--- src/rtl/ctrl_decode_seq_pkg.sv ---
// Shared decode definitions: opcodes, funct7 codes, FSM states, control bundle.
// M_EXT_EN selects whether funct7=0000001 R-types decode as MUL/DIV.
package ctrl_decode_seq_pkg;

  localparam logic [6:0] OP_R     = 7'b0110011;
  localparam logic [6:0] OP_LOAD  = 7'b0000011;
  localparam logic [6:0] OP_ARITH = 7'b0010011;
  localparam logic [6:0] OP_S     = 7'b0100011;
  localparam logic [6:0] OP_B     = 7'b1100011;
  localparam logic [6:0] OP_JAL   = 7'b1101111;
  localparam logic [6:0] OP_JALR  = 7'b1100111;
  localparam logic [6:0] OP_LUI   = 7'b0110111;
  localparam logic [6:0] OP_AUIPC = 7'b0010111;
  localparam logic [6:0] OP_CSR   = 7'b1110011;

  localparam logic [6:0] F7_BASE = 7'b0000000;
  localparam logic [6:0] F7_ALT  = 7'b0100000;
  localparam logic [6:0] F7_MD   = 7'b0000001;

  localparam logic [4:0] IMM_I = 5'b10000;
  localparam logic [4:0] IMM_S = 5'b01000;
  localparam logic [4:0] IMM_B = 5'b00100;
  localparam logic [4:0] IMM_J = 5'b00010;
  localparam logic [4:0] IMM_U = 5'b00001;

  typedef enum logic {
    S_IDLE = 1'b0,
    S_BUSY = 1'b1
  } state_e;

  typedef struct packed {
    logic       mem_read;
    logic       mem_to_reg;
    logic       mem_sext;
    logic       unc_branch;
    logic       pc_src;
    logic       reg_write;
    logic [1:0] alu_op;
    logic [1:0] alu_a_src;
    logic [1:0] alu_b_src;
    logic [3:0] mem_write;
    logic [4:0] imm_type;
  } ctrl_t;

endpackage

--- src/rtl/ctrl_decode_comb.sv ---
// Combinational opcode/funct decode table for the decode stage.
// M_EXT_EN enables recognition of MUL/DIV (funct7=0000001).
module ctrl_decode_comb
  import ctrl_decode_seq_pkg::*;
#(
  parameter int TRIM_W = 2
) (
  input  logic [6:0]        opcode_i,
  input  logic [2:0]        funct3_i,
  input  logic [6:0]        funct7_i,
  output ctrl_t             ctrl_o,
  output logic [TRIM_W-1:0] trim_o,
  output logic              illegal_o,
  output logic              is_md_o
);

  logic md_f7;
  logic r_ok;

`ifdef M_EXT_EN
  assign md_f7 = (funct7_i == F7_MD);
`else
  assign md_f7 = 1'b0;
`endif

  assign r_ok = (funct7_i == F7_BASE)
              | (funct7_i == F7_ALT)
              | md_f7;

  always_comb begin
    ctrl_o    = '0;
    trim_o    = '0;
    illegal_o = 1'b0;
    is_md_o   = 1'b0;
    unique case (1'b1)
      (opcode_i == OP_R): begin
        if (r_ok) begin
          ctrl_o.alu_op    = 2'b10;
          ctrl_o.reg_write = 1'b1;
          is_md_o          = md_f7;
        end else begin
          illegal_o = 1'b1;
        end
      end
      (opcode_i == OP_LOAD): begin
        ctrl_o.mem_read   = 1'b1;
        ctrl_o.mem_to_reg = 1'b1;
        ctrl_o.alu_b_src  = 2'b01;
        ctrl_o.reg_write  = 1'b1;
        ctrl_o.imm_type   = IMM_I;
        if (funct3_i[1]) begin
          ctrl_o.mem_sext = 1'b1;
        end else begin
          ctrl_o.mem_sext = ~funct3_i[2];
          trim_o = funct3_i[0] ? TRIM_W'(2'b01)
                               : TRIM_W'(2'b10);
        end
      end
      (opcode_i == OP_ARITH): begin
        ctrl_o.alu_op    = 2'b11;
        ctrl_o.alu_b_src = 2'b01;
        ctrl_o.reg_write = 1'b1;
        ctrl_o.imm_type  = IMM_I;
      end
      (opcode_i == OP_S): begin
        ctrl_o.alu_b_src = 2'b01;
        ctrl_o.imm_type  = IMM_S;
        if (funct3_i[1])      ctrl_o.mem_write = 4'b1111;
        else if (funct3_i[0]) ctrl_o.mem_write = 4'b0011;
        else                  ctrl_o.mem_write = 4'b0001;
      end
      (opcode_i == OP_B): begin
        ctrl_o.alu_op   = 2'b01;
        ctrl_o.imm_type = IMM_B;
      end
      (opcode_i == OP_JAL): begin
        ctrl_o.alu_a_src  = 2'b01;
        ctrl_o.alu_b_src  = 2'b10;
        ctrl_o.unc_branch = 1'b1;
        ctrl_o.reg_write  = 1'b1;
        ctrl_o.imm_type   = IMM_J;
      end
      (opcode_i == OP_JALR): begin
        ctrl_o.alu_a_src  = 2'b01;
        ctrl_o.alu_b_src  = 2'b10;
        ctrl_o.unc_branch = 1'b1;
        ctrl_o.pc_src     = 1'b1;
        ctrl_o.reg_write  = 1'b1;
        ctrl_o.imm_type   = IMM_I;
      end
      (opcode_i == OP_LUI): begin
        ctrl_o.alu_a_src = 2'b10;
        ctrl_o.alu_b_src = 2'b01;
        ctrl_o.reg_write = 1'b1;
        ctrl_o.imm_type  = IMM_U;
      end
      (opcode_i == OP_AUIPC): begin
        ctrl_o.alu_a_src = 2'b01;
        ctrl_o.alu_b_src = 2'b01;
        ctrl_o.reg_write = 1'b1;
        ctrl_o.imm_type  = IMM_U;
      end
      (opcode_i == OP_CSR): begin
        ctrl_o.imm_type = IMM_I;
      end
      default: begin
        illegal_o = 1'b1;
      end
    endcase
  end

endmodule

--- src/rtl/ctrl_decode_seq.sv ---
// Decode stage: registered control bundle, handshake and MUL/DIV hold FSM.
// M_EXT_EN enables MUL/DIV issue (md_op_o/md_start_o tied 0 otherwise).
module ctrl_decode_seq
  import ctrl_decode_seq_pkg::*;
#(
  parameter int MD_LAT = 4,
  parameter int TRIM_W = 2
) (
  input  logic              clk_i,
  input  logic              rst_i,
  input  logic              valid_i,
  output logic              ready_o,
  input  logic [6:0]        opcode_i,
  input  logic [2:0]        funct3_i,
  input  logic [6:0]        funct7_i,
  input  logic              stall_i,
  input  logic              flush_i,
  output logic              valid_o,
  output logic              mem_read_o,
  output logic              mem_to_reg_o,
  output logic              mem_sign_extend_o,
  output logic              unc_branch_o,
  output logic              pc_adder_src_o,
  output logic              reg_write_o,
  output logic [TRIM_W-1:0] mem_trim_o,
  output logic [1:0]        alu_op_o,
  output logic [1:0]        alu_a_src_o,
  output logic [1:0]        alu_b_src_o,
  output logic [3:0]        mem_write_o,
  output logic [4:0]        imm_gen_type_o,
  output logic [2:0]        md_op_o,
  output logic              md_start_o,
  output logic              illegal_o
);

  localparam int         CNT_W    = $clog2(MD_LAT + 1);
  localparam bit         MD_MULTI = (MD_LAT > 1);
  localparam [CNT_W-1:0] CNT_LOAD = CNT_W'(MD_LAT - 1);
  localparam [CNT_W-1:0] CNT_ONE  = CNT_W'(1);

  ctrl_t             dec_ctrl;
  logic [TRIM_W-1:0] dec_trim;
  logic              dec_ill;
  logic              dec_md;
  logic              accept;

  ctrl_t             ctrl_q, ctrl_d;
  logic [TRIM_W-1:0] trim_q, trim_d;
  logic              valid_q, valid_d;
  logic              ill_q, ill_d;
  state_e            state_q, state_d;
  logic [CNT_W-1:0]  cnt_q, cnt_d;

  ctrl_decode_comb #(
    .TRIM_W (TRIM_W)
  ) u_dec (
    .opcode_i  (opcode_i),
    .funct3_i  (funct3_i),
    .funct7_i  (funct7_i),
    .ctrl_o    (dec_ctrl),
    .trim_o    (dec_trim),
    .illegal_o (dec_ill),
    .is_md_o   (dec_md)
  );

  assign ready_o = ~stall_i & (state_q == S_IDLE);
  assign accept  = valid_i & ready_o & ~flush_i;

  always_comb begin
    ctrl_d  = ctrl_q;
    trim_d  = trim_q;
    valid_d = valid_q;
    ill_d   = ill_q;
    state_d = state_q;
    cnt_d   = cnt_q;
    if (flush_i) begin
      ctrl_d  = '0;
      trim_d  = '0;
      valid_d = 1'b0;
      ill_d   = 1'b0;
      state_d = S_IDLE;
      cnt_d   = '0;
    end else if (state_q == S_BUSY) begin
      cnt_d = cnt_q - CNT_ONE;
      if (cnt_q == CNT_ONE) state_d = S_IDLE;
    end else if (accept) begin
      ctrl_d  = dec_ctrl;
      trim_d  = dec_trim;
      valid_d = 1'b1;
      ill_d   = dec_ill;
      if (dec_md && MD_MULTI) begin
        state_d = S_BUSY;
        cnt_d   = CNT_LOAD;
      end
    end else begin
      ctrl_d  = '0;
      trim_d  = '0;
      valid_d = 1'b0;
      ill_d   = 1'b0;
    end
  end

  always_ff @(posedge clk_i) begin
    if (rst_i) begin
      ctrl_q  <= '0;
      trim_q  <= '0;
      valid_q <= 1'b0;
      ill_q   <= 1'b0;
      state_q <= S_IDLE;
      cnt_q   <= '0;
    end else begin
      ctrl_q  <= ctrl_d;
      trim_q  <= trim_d;
      valid_q <= valid_d;
      ill_q   <= ill_d;
      state_q <= state_d;
      cnt_q   <= cnt_d;
    end
  end

`ifdef M_EXT_EN
  logic [2:0] md_op_q, md_op_d;
  logic       md_start_q, md_start_d;

  // Start pulses only on the accepting edge; BUSY keeps md_op stable.
  always_comb begin
    md_start_d = accept & dec_md;
    md_op_d    = md_op_q;
    if (flush_i)                    md_op_d = '0;
    else if (state_q == S_BUSY)     md_op_d = md_op_q;
    else if (accept && dec_md)      md_op_d = funct3_i;
    else                            md_op_d = '0;
  end

  always_ff @(posedge clk_i) begin
    if (rst_i) begin
      md_op_q    <= '0;
      md_start_q <= 1'b0;
    end else begin
      md_op_q    <= md_op_d;
      md_start_q <= md_start_d;
    end
  end

  assign md_op_o    = md_op_q;
  assign md_start_o = md_start_q;
`else
  assign md_op_o    = '0;
  assign md_start_o = 1'b0;
`endif

  assign valid_o           = valid_q;
  assign illegal_o         = ill_q;
  assign mem_read_o        = ctrl_q.mem_read;
  assign mem_to_reg_o      = ctrl_q.mem_to_reg;
  assign mem_sign_extend_o = ctrl_q.mem_sext;
  assign unc_branch_o      = ctrl_q.unc_branch;
  assign pc_adder_src_o    = ctrl_q.pc_src;
  assign reg_write_o       = ctrl_q.reg_write;
  assign mem_trim_o        = trim_q;
  assign alu_op_o          = ctrl_q.alu_op;
  assign alu_a_src_o       = ctrl_q.alu_a_src;
  assign alu_b_src_o       = ctrl_q.alu_b_src;
  assign mem_write_o       = ctrl_q.mem_write;
  assign imm_gen_type_o    = ctrl_q.imm_type;

endmodule
--- config.mk ---
export PLATFORM = ihp-sg13g2
export DESIGN_NAME = ctrl_decode_seq
export DESIGN_NICKNAME = d
export VERILOG_FILES = /design/src/rtl/ctrl_decode_seq_pkg.sv /design/src/rtl/ctrl_decode_comb.sv /design/src/rtl/ctrl_decode_seq.sv
export SDC_FILE = /design/constraint.sdc
export NUM_CORES = 1
export LEC_CHECK = 0
export ABC_AREA = 1
export BUFFER_PORTS_ARGS = -buffer_cell sg13g2_buf_2
export CORE_UTILIZATION = 40
export DETAILED_ROUTE_END_ITERATION = 16
export PLACE_DENSITY = 0.72
export SLEW_MARGIN = 20
export SYNTH_ARGS = -nofsm -noshare
export SYNTH_HDL_FRONTEND = slang
export SYNTH_SLANG_ARGS = --single-unit
export TNS_END_PERCENT = 100
--- constraint.sdc ---
create_clock -name clk_i -period 1.66 [get_ports clk_i]
set_input_delay 0.166 -clock clk_i [delete_from_list [all_inputs] [get_ports clk_i]]
set_output_delay 0.166 -clock clk_i [all_outputs]
set_load 0.03 [all_outputs]
==> impl_metrics.json <==
{
  "synth_xor_area_share_pct": 0.6178,
  "yosysSeqAreaShare_pct": 52.12,
  "syn_area_um2": 2350,
  "gp_congestion": 0.4944,
  "crit_start": "state_q$_SDFF_PP0_",
  "rr_worst_depth": 5,
  "post-route-util_pct": 54.42,
  "worst_hold_path.num_cells": 2,
  "num_antenna_cells": 0,
  "syn_avg_cell_area_um2": 13.99,
  "cts_hold_buf": 0,
  "grt_max_degree": 9,
  "arrival_ps": 1220,
  "grt_antenna_before_repair": 0,
  "timing.final.crit_period_ps": 1154,
  "clock_path_buffers": 2,
  "hold_slack_ps": 143.3,
  "final_area_um2": 2983,
  "outcome": "finished, final reports clean",
  "hold_class": "in -> reg",
  "grt_overflow": 0,
  "syn_inst": 168,
  "port_buffers": 46,
  "clk_pin_slew_worst_paths_ps": 50,
  "areaGrowthSynthToFinish_pct": 26.95,
  "synth_comb_area_leader": "simple AND/OR/NAND/NOR gates",
  "drt_wl_total_um": 4566,
  "ys_seq_elements": 25,
  "reg2reg_from": "state_q$_SDFF_PP0_",
  "critPathMaxFanout": 8,
  "slew_headroom_pct": 91.54,
  "wire_per_inst_um": 18.87,
  "gr-usage-all-layers_pct": 5.421,
  "crit_required_ps": 1720,
  "coreArea_um2": 5481,
  "setup_viol": 0,
  "setup.worst_path.end_class": "flip-flop",
  "drt_iter0_drc": 60,
  "cts_resized": 0,
  "taps": 0,
  "period_share_pct": 69.54,
  "die-area_um2": 12460,
  "tns_ps": 0,
  "yosys.area_share.simple_pct": 26.80,
  "synth_compound_area_share_pct": 10.42,
  "p_leak_uw": 0.1644,
  "critPathLaunchType": "flip-flop",
  "die_w_um": 111.6,
  "drive_gt1_share_pct": 21.90,
  "design_power_total_uw": 1126,
  "power.density_nw_per_um2": 377.5,
  "cts_tree": "done",
  "cts_root_buffer": "buf_4",
  "clk_latency_ps": 200,
  "start_util_pct": 42.87,
  "dp_hpwl_um": 3825,
  "nNetsFinal": 263,
  "grt_pass1_wl_um": 7516,
  "multi_input_area_um2": 889.1,
  "fmax_mhz": 866.3,
  "worst_pin_slew_ps": 212.0,
  "firstDrtPassIters": 4,
  "maxCapViolCount": 0,
  "die_h_um": 111.6,
  "cts_setup_buffers": 0,
  "clock_sinks": 25,
  "peakVddDrop_v": 0.002039,
  "io_pins": 52,
  "path_class": "reg -> reg",
  "timing.rr.end": "imm_gen_type_o[1]$_SDFFE_PP0N_",
  "drv_fanout": 0,
  "endpoint": "imm_gen_type_o[1]$_SDFFE_PP0N_",
  "drv_slew": 0,
  "vias": 1118,
  "cts_buffers": 5,
  "antenna_left": 0,
  "r2r_setup_slack_ps": 510,
  "drc": 0,
  "cts_max_level": 2,
  "rsz0062_at_grt": "false",
  "muxShareOfSynthArea_pct": 0,
  "seqCellArea_um2": 1225,
  "fin_worst_skew_ps": 4.982,
  "yosysWarnings": 1,
  "fillers": 333,
  "place_area_um2": 2894,
  "grt_pass1_vias": 1213,
  "num_rows": 19,
  "ys_types": 20,
  "final_hold_viol_count": 0,
  "viasPerCell": 4.620
}
==> placed cells by master (no fill, tap or decap) <==
cell type | Yosys | final
nor2b_1 | 7 | 7
a22oi_1 | 1 | 1
tiehi | 1 | 25
xnor2_1 | 1 | 1
nor2_1 | 23 | 23
buf_1 | 8 | 3
a21oi_1 | 6 | 6
nand2_1 | 33 | 33
inv_1 | 24 | 27
a21o_1 | 2 | 2
nor2_2 | 2 | 2
dfrbpq_1 | 25 | 25
nand4_1 | 1 | 1
nor3_1 | 4 | 4
nand3_1 | 9 | 9
buf_2 | 1 | 46
buf_4 | 0 | 5
nand2b_1 | 1 | 1
tielo | 1 | 4
o21ai_1 | 17 | 17
==> stage by stage <==
step	setup WS, ps	cells
after CTS	483.0	242
final	505.7	242
after global placement	523.7	234
after global routing	363.7	242
after floorplan	582.2	195
after detailed placement	501.5	234
==> flip-flops by register name, indices dropped and copies added, names as in the netlist, 2 cells and up <==
signal and cells:
alu_op_o 2, alu_a_src_o 2, cnt_q 3, mem_trim_o 2, mem_write_o 3, imm_gen_type_o 4
==> final cells by class <==
cell class / instances / area share (%)
clock buffer: 5 / 2.433
clock inverter: 3 / 0.5474
inverter: 24 / 4.380
multi-input combinational: 107 / 29.81
sequential: 25 / 41.06
tie: 29 / 7.056
timing repair buffer: 49 / 14.72
==> metal layers <==
| metal | vias up | GRT usage [%] | routed length, µm |
|---|---|---|---|
| Metal1 | 661 | - | - |
| Metal2 | 443 | 14.07 | 2505 |
| Metal3 | 14 | 8.324 | 1956 |
| Metal4 | 0 | 0 | 105 |
| Metal5 | - | 0 | 0 |
==> worst min-delay path by stage <==
stage | startpoint | end
6_report | opcode_i[3] | pc_adder_src_o$_SDFFE_PP0N_
2_1_floorplan | opcode_i[3] | pc_adder_src_o$_SDFFE_PP0N_
4_1_cts | opcode_i[3] | pc_adder_src_o$_SDFFE_PP0N_
3_5_place_dp | mem_sign_extend_o$_SDFFE_PP0N_ | mem_sign_extend_o$_SDFFE_PP0N_
5_1_grt | opcode_i[3] | pc_adder_src_o$_SDFFE_PP0N_
3_3_place_gp | mem_trim_o[0]$_SDFFE_PP0N_ | mem_trim_o[0]$_SDFFE_PP0N_
==> logic make-up after synthesis <==
logic type / count (synthesis)
compound gates: 26
xor+xnor: 1
simple gates: 80
buf+inv: 34
flops: 25
other cells: 2
==> worst max-delay path: stages (launching register included) <==
cell and delay (ps):
dfrbpq_1 260, nor2_2 90, nand3_1 150, nor2_1 220, nand2_1 190, o21ai_1 120
==> synth_stat cells <==
cell / instances / share of area [%]
nor3_1: 4 / 1.5
nor2_1: 23 / 7.1
inv_1: 24 / 5.6
a21o_1: 2 / 1.1
nor2_2: 2 / 0.93
buf_2: 1 / 0.39
buf_1: 8 / 2.5
nand4_1: 1 / 0.46
dfrbpq_1: 25 / 52
nor2b_1: 7 / 2.7
buf_8: 1 / 1.0
nand3_1: 9 / 3.5
o21ai_1: 17 / 6.6
a22oi_1: 1 / 0.46
nand2b_1: 1 / 0.39
tiehi: 1 / 0.31
nand2_1: 33 / 10
xnor2_1: 1 / 0.62
a21oi_1: 6 / 2.3
tielo: 1 / 0.31
==> power by group <==
part	internal, µW	switching (µW)
logic	21.7	39.5
clock network	117	134
registers	813	0.446
(Power assumes the default switching activity.)
